### config.mk
export PLATFORM = asap7
export DESIGN_NAME = path_query_sequencer
export DESIGN_NICKNAME = d
export VERILOG_FILES = /design/src/rtl/path_query_sequencer.sv
export SDC_FILE = /design/constraint.sdc
export NUM_CORES = 2
export LEC_CHECK = 0
export BUFFER_PORTS_ARGS = -buffer_cell BUFx2_ASAP7_75t_R
export CAP_MARGIN = 20
export CORE_MARGIN = 1
export CORE_UTILIZATION = 58
export CORNER = TC
export CTS_BUF_LIST = BUFx4_ASAP7_75t_R BUFx8_ASAP7_75t_R
export DETAILED_ROUTE_END_ITERATION = 8
export GPL_ROUTABILITY_DRIVEN = 1
export PLACE_DENSITY = 0.78
export SETUP_SLACK_MARGIN = 10.0
export SLEW_MARGIN = 0
export SYNTH_ARGS = -nofsm -noshare
export SYNTH_HDL_FRONTEND = slang
export SYNTH_SLANG_ARGS = --single-unit
### constraint.sdc
# times in ps, capacitances in fF
create_clock -name clk -period 990 [get_ports clk]
set_clock_uncertainty 20 [all_clocks]
set_input_delay 148.5 -clock clk [delete_from_list [all_inputs] [get_ports clk]]
set_output_delay 148.5 -clock clk [all_outputs]
set_load 5 [all_outputs]
### src/rtl/path_query_sequencer.sv
// Sequences the path-counting listener and network seed port through a list of
// (src, dst) segments and multiplies the per-segment path counts together.
module path_query_sequencer #(
  parameter int NUM_PATHS_DW = 16,
  parameter int PROD_W       = 48,
  parameter int NUM_SEG_MAX  = 4,
  parameter int IDLE_CYC     = 4,
  parameter int TIMEOUT_CYC  = 4096,
  parameter int IDX_W        = (NUM_SEG_MAX > 1) ? $clog2(NUM_SEG_MAX) : 1
) (
  input  logic                    clk,
  input  logic                    rst,
  input  logic                    i_cfg_we,
  input  logic [IDX_W-1:0]        i_cfg_idx,
  input  logic [11:0]             i_cfg_src,
  input  logic [11:0]             i_cfg_dst,
  input  logic [IDX_W:0]          i_num_seg,
  input  logic                    i_start,
  output logic                    o_seed_vld,
  output logic [11:0]             o_seed_node,
  input  logic                    i_seed_rdy,
  input  logic                    i_net_idle,
  output logic                    o_lst_rst,
  output logic                    o_set_target_node,
  output logic [11:0]             o_target_node,
  output logic                    o_start_counting,
  input  logic [NUM_PATHS_DW-1:0] i_num_paths,
  input  logic                    i_num_paths_vld,
  output logic                    o_busy,
  output logic                    o_done,
  output logic [PROD_W-1:0]       o_product,
  output logic                    o_overflow,
  output logic                    o_timeout
);

  localparam int SEG_W  = IDX_W + 1;
  localparam int IC_W   = $clog2(IDLE_CYC + 1);
  localparam int TM_W   = $clog2(TIMEOUT_CYC + 1);
  localparam int FULL_W = PROD_W + NUM_PATHS_DW;

  typedef enum logic [3:0] {
    S_IDLE, S_LRST, S_SETTGT, S_SEED0, S_DRAIN, S_SEED1, S_WAITRES, S_ACCUM, S_DONE
  } state_e;

  state_e state_q, state_d;

  logic [11:0] src_tbl [NUM_SEG_MAX];
  logic [11:0] dst_tbl [NUM_SEG_MAX];

  logic [SEG_W-1:0]        seg_q, seg_d, num_seg_q, num_seg_d, seg_inc, num_seg_clamp;
  logic [PROD_W-1:0]       product_q, product_d;
  logic                    ovf_q, ovf_d, tmo_q, tmo_d;
  logic [NUM_PATHS_DW-1:0] count_q, count_d;
  logic [IC_W-1:0]         idle_cnt_q, idle_cnt_d;
  logic [TM_W-1:0]         tmo_cnt_q, tmo_cnt_d;
  logic [11:0]             target_q, target_d, seed_node_q, seed_node_d;
  logic                    busy_q, busy_d, done_q, done_d, lst_rst_q, lst_rst_d;
  logic                    set_tgt_q, set_tgt_d, start_cnt_q, start_cnt_d, seed_vld_q, seed_vld_d;
  logic                    res_hit, tmo_hit;
  logic [FULL_W-1:0]       full;
  logic [IDX_W-1:0]        seg_idx;

  assign seg_inc       = seg_q + 1'b1;
  assign seg_idx       = seg_q[IDX_W-1:0];
  assign num_seg_clamp = (i_num_seg > SEG_W'(NUM_SEG_MAX)) ? SEG_W'(NUM_SEG_MAX) : i_num_seg;
  assign res_hit       = i_num_paths_vld & i_net_idle;
  // tmo_cnt_q counts cycles since SEED1 entry, so this fires on the TIMEOUT_CYC-th cycle
  assign tmo_hit       = !res_hit && (tmo_cnt_q >= TM_W'(TIMEOUT_CYC - 1));
  assign full          = {{NUM_PATHS_DW{1'b0}}, product_q} * {{PROD_W{1'b0}}, count_q};

  always_ff @(posedge clk) begin
    if (i_cfg_we && !busy_q && (int'(i_cfg_idx) < NUM_SEG_MAX)) begin
      src_tbl[i_cfg_idx] <= i_cfg_src;
      dst_tbl[i_cfg_idx] <= i_cfg_dst;
    end
  end

  always_ff @(posedge clk or posedge rst) begin
    if (rst) state_q <= S_IDLE;
    else     state_q <= state_d;
  end

  always_comb begin
    state_d = state_q;
    unique case (state_q)
      S_IDLE:    if (i_start) state_d = (i_num_seg == '0) ? S_DONE : S_LRST;
      S_LRST:    state_d = S_SETTGT;
      S_SETTGT:  state_d = S_SEED0;
      S_SEED0:   if (i_seed_rdy) state_d = S_DRAIN;
      S_DRAIN:   if (i_net_idle && (idle_cnt_q == IC_W'(IDLE_CYC - 1))) state_d = S_SEED1;
      S_SEED1:   if (i_seed_rdy) state_d = S_WAITRES;
      S_WAITRES: if (res_hit || tmo_hit) state_d = S_ACCUM;
      S_ACCUM:   state_d = ((seg_inc == num_seg_q) || (count_q == '0)) ? S_DONE : S_LRST;
      S_DONE:    state_d = S_IDLE;
      default:   state_d = S_IDLE;
    endcase
  end

  always_comb begin
    seg_d       = seg_q;
    num_seg_d   = num_seg_q;
    product_d   = product_q;
    ovf_d       = ovf_q;
    tmo_d       = tmo_q;
    count_d     = count_q;
    idle_cnt_d  = idle_cnt_q;
    tmo_cnt_d   = tmo_cnt_q;
    target_d    = target_q;
    seed_node_d = seed_node_q;
    unique case (state_q)
      S_IDLE: if (i_start) begin
        num_seg_d = num_seg_clamp;
        seg_d     = '0;
        product_d = PROD_W'(1);
        ovf_d     = 1'b0;
        tmo_d     = 1'b0;
      end
      S_LRST: begin
        seed_node_d = src_tbl[seg_idx];
        target_d    = dst_tbl[seg_idx];
      end
      S_SEED0:   idle_cnt_d = '0;
      S_DRAIN: begin
        idle_cnt_d = i_net_idle ? idle_cnt_q + 1'b1 : '0;
        tmo_cnt_d  = '0;
      end
      S_SEED1: if (tmo_cnt_q != TM_W'(TIMEOUT_CYC)) tmo_cnt_d = tmo_cnt_q + 1'b1;
      S_WAITRES: begin
        if (tmo_cnt_q != TM_W'(TIMEOUT_CYC)) tmo_cnt_d = tmo_cnt_q + 1'b1;
        if (res_hit) count_d = i_num_paths;
        else if (tmo_hit) begin
          count_d = '0;
          tmo_d   = 1'b1;
        end
      end
      S_ACCUM: begin
        product_d = full[PROD_W-1:0];
        if (|full[FULL_W-1:PROD_W]) ovf_d = 1'b1;
        seg_d = seg_inc;
      end
      default: ;
    endcase
    // strobes are decoded from the next state so they leave a flop aligned with the state
    busy_d      = state_d inside {S_LRST, S_SETTGT, S_SEED0, S_DRAIN, S_SEED1, S_WAITRES, S_ACCUM};
    done_d      = (state_d == S_DONE);
    lst_rst_d   = (state_d == S_LRST);
    set_tgt_d   = (state_d == S_SETTGT);
    start_cnt_d = state_d inside {S_SEED1, S_WAITRES};
    seed_vld_d  = state_d inside {S_SEED0, S_SEED1};
  end

  always_ff @(posedge clk or posedge rst) begin
    if (rst) begin
      seg_q       <= '0;
      num_seg_q   <= '0;
      product_q   <= PROD_W'(1);
      ovf_q       <= 1'b0;
      tmo_q       <= 1'b0;
      count_q     <= '0;
      idle_cnt_q  <= '0;
      tmo_cnt_q   <= '0;
      target_q    <= '0;
      seed_node_q <= '0;
      busy_q      <= 1'b0;
      done_q      <= 1'b0;
      lst_rst_q   <= 1'b0;
      set_tgt_q   <= 1'b0;
      start_cnt_q <= 1'b0;
      seed_vld_q  <= 1'b0;
    end else begin
      seg_q       <= seg_d;
      num_seg_q   <= num_seg_d;
      product_q   <= product_d;
      ovf_q       <= ovf_d;
      tmo_q       <= tmo_d;
      count_q     <= count_d;
      idle_cnt_q  <= idle_cnt_d;
      tmo_cnt_q   <= tmo_cnt_d;
      target_q    <= target_d;
      seed_node_q <= seed_node_d;
      busy_q      <= busy_d;
      done_q      <= done_d;
      lst_rst_q   <= lst_rst_d;
      set_tgt_q   <= set_tgt_d;
      start_cnt_q <= start_cnt_d;
      seed_vld_q  <= seed_vld_d;
    end
  end

  assign o_seed_vld        = seed_vld_q;
  assign o_seed_node       = seed_node_q;
  assign o_lst_rst         = lst_rst_q;
  assign o_set_target_node = set_tgt_q;
  assign o_target_node     = target_q;
  assign o_start_counting  = start_cnt_q;
  assign o_busy            = busy_q;
  assign o_done            = done_q;
  assign o_product         = product_q;
  assign o_overflow        = ovf_q;
  assign o_timeout         = tmo_q;

endmodule

==> impl_metrics.yaml <==
run_status:
  status: "finished with violations"
  failed_checks: "negative setup slack"
critical_path:
  worstSetupEndpointType: "register"
  critPathLaunchType: "register"
  path_max_fanout: 22
  criticalPathCategory: "register to register"
  critPathRequiredTime_ps: 1055
  arrival_ps: 1083
detailed_routing:
  via_per_inst: 6.880
  post_drt_wl_per_cell_um: 2.173
  drt_iter0_drc: 894
  drc_errors: 0
  wl_mm: 11.62
  detail-route-antenna-nets: 0
  vias: 36775
  firstDrtPassIters: 6
global_route:
  grt_pass1_wl_mm: 18.21
  gr-total-overflow: 0
  grt_max_degree: 89
  gr-usage-all-layers_pct: 14.47
  grt_pass1_vias: 35397
cells_and_area:
  area_growth_pct: 12.66
  final_common_cell: "INVx1"
  stdcell_count: 5345
  drive_gt1_share_pct: 24.91
  antenna_cells: 0
  nNetsFinal: 5744
  layout_common_cells: "INVx1 (1,310), NOR2x1 (866), FAx1 (639), BUFx3 (323), AO21x1 (166)"
clock_network:
  cts-root-buf: "BUFx8"
  cts_tree: "done"
  cts.sinks: 217
  clk_latency_ps: 90
  path_clk_slew_ps: 16
  htree_levels: 1
  cts_max_path_buffers: 3
  cts_buffers: 28
  cts_hold_buffers: 0
sta:
  max_freq_mhz: 982.2
  period_share_pct: 102.8
  holdWs_ps: 40.15
  relSlewSlack_pct: 29.72
  fin_crit_ps: 1018
  finalSetupViolations: 1
  report.final.slew_viol_count: 0
  finalHoldViolCount: 0
  worst_slack_ps: -28.15
  tightest_slew_ps: 224.9
  rsz0062_at_grt: "true"
synthesis:
  syn_area_um2: 497.1
  synthArstFlopShare_pct: 55.76
  ys_ff_latch: 217
  postSynthAreaPerCell_um2: 0.1089
  netlist_instances: 4565
  ys_types: 47
  ys.flop_type: "DFFASRHQNx1"
  ys_seq_area_share_pct: 14.86
  ys_warn_count: 1
placement:
  post-place-ws_ps: -35.68
  dp.cells: 5168
  place.gp.congestion: 0.6254
  hpwl_mm: 9.080
  port_buffers: 131
worst_hold_path:
  hold_class: "register to register"
floorplanning:
  ios: 132
  initial_core_util_pct: 58.36
  die_x_um: 31.28
  die_h_um: 31.28
  dieArea_um2: 978.2
  rows: 108
  core_region_area_um2: 851.9
flow_run:
  max_cap_viol_count: 0
sequential cells by signal, summed over array words and instances (netlist names), 3 cells and up:
register / cells
dst_tbl: 48
o_product: 48
src_tbl: 48
count_q: 16
tmo_cnt_q: 13
o_seed_node: 12
o_target_node: 12
idle_cnt_q: 3
num_seg_q: 3
seg_q: 3
state_q: 3
cells in the mapped netlist (all sizes together) (39+ instances only):
library cell / count / area, µm²
AND4: 41 / 4.199
INV: 1311 / 57.34
AND3: 39 / 3.412
OAI21: 84 / 9.798
NAND2: 114 / 9.973
DFFASRHQN: 121 / 45.87
XOR2: 94 / 15.10
OA21: 92 / 9.390
AO21: 168 / 14.70
XNOR2: 103 / 16.59
OR2: 84 / 7.348
BUF: 264 / 19.48
MAJ: 57 / 7.480
NOR2: 892 / 78.03
AND2: 70 / 6.124
OR3: 96 / 8.398
OA211: 66 / 7.698
FA: 639 / 130.4
DFFHQN: 96 / 27.99
cell families (layout without fill, tap and decap cells):
logic type / Yosys count / in the layout / share of synthesized area (%)
AND/OR/NAND/NOR: 1389 / 1389 / 24.92
flip-flops: 217 / 217 / 14.86
buffers and inverters: 1575 / 1964 / 15.45
AO/OA/AOI/OAI: 490 / 490 / 10.64
other: 1 / 121 / 0.008799
XOR/XNOR: 197 / 197 / 6.376
adder cells (fa/ha/maj): 696 / 696 / 27.74
area by class of cell:
type                            count  area, µm²
Sequential cell                   217      73.86
Tie cell                          121      5.293
Clock inverter                     12      1.094
Fill cell                        4286      291.8
Multi-Input combinational cell   2772      348.1
Inverter                         1311      57.39
Timing Repair Buffer              602      60.22
Tap cell                          271      7.902
Clock buffer                       39      6.167
metrics by stage:
stage	utilization, %	instance area (µm²)	TNS (ps)
3_5_place_dp	63.30	539.2	-35.68
4_1_cts	64.87	552.6	-10.97
5_1_grt	65.74	560.0	-54.30
2_1_floorplan	-	513.7	0
3_3_place_gp	63.26	538.9	-32.18
6_report	65.74	560.0	-28.15
metal layers:
metal | routed length [µm] | track usage (%) | up-vias
M3 | 5930 | 30.32 | 3106
M7 | 0 | 0 | -
M6 | 1 | 0 | 0
M5 | 308 | 2.583 | 2
M4 | 1967 | 4.155 | 244
M2 | 3406 | 33.63 | 20684
M1 | - | - | 12739
worst max-delay path, cell delays in order, from the launching register on:
cell         delay (ps)
DFFASRHQNx1          69
BUFx6f               33
BUFx12f              39
NOR2x1               15
FAx1                 47
INVx1                22
FAx1                 48
INVx1                21
FAx1                 46
INVx1                21
FAx1                 45
INVx1                23
FAx1                 41
INVx1                20
FAx1                 69
XOR2x2               51
AND2x2               29
NAND3x1              16
OR3x1                30
OA211x2              33
OA21x2               27
OR3x1                27
OA211x2              40
OA211x2              38
OR5x1                48
OR4x1                34
AO22x2               26
repair_timing:
item                                    CTS  global route
endpoints found under the setup margin    1             3
pin swaps                                71           112
resized for setup                         8            30
cloned                                    3             3
setup buffers                            57            64
final timing paths:
kind / start / endpoint / slack (ps) / cells past startpoint
min: o_product[0] / o_product[0] / 40 / 1
max in group asynchronous: rst / o_product[0] / 745 / 3
max: count_q[8] / o_overflow / -28 / 26
min reg2reg: o_product[0] / o_product[0] / 40 / 1
min in group asynchronous: rst / count_q[11] / 57 / 2
max reg2reg: count_q[8] / o_overflow / -28 / 26
Power is not shown: default switching activity piles up to over one toggle a cycle in this logic, so the estimate is an artifact.
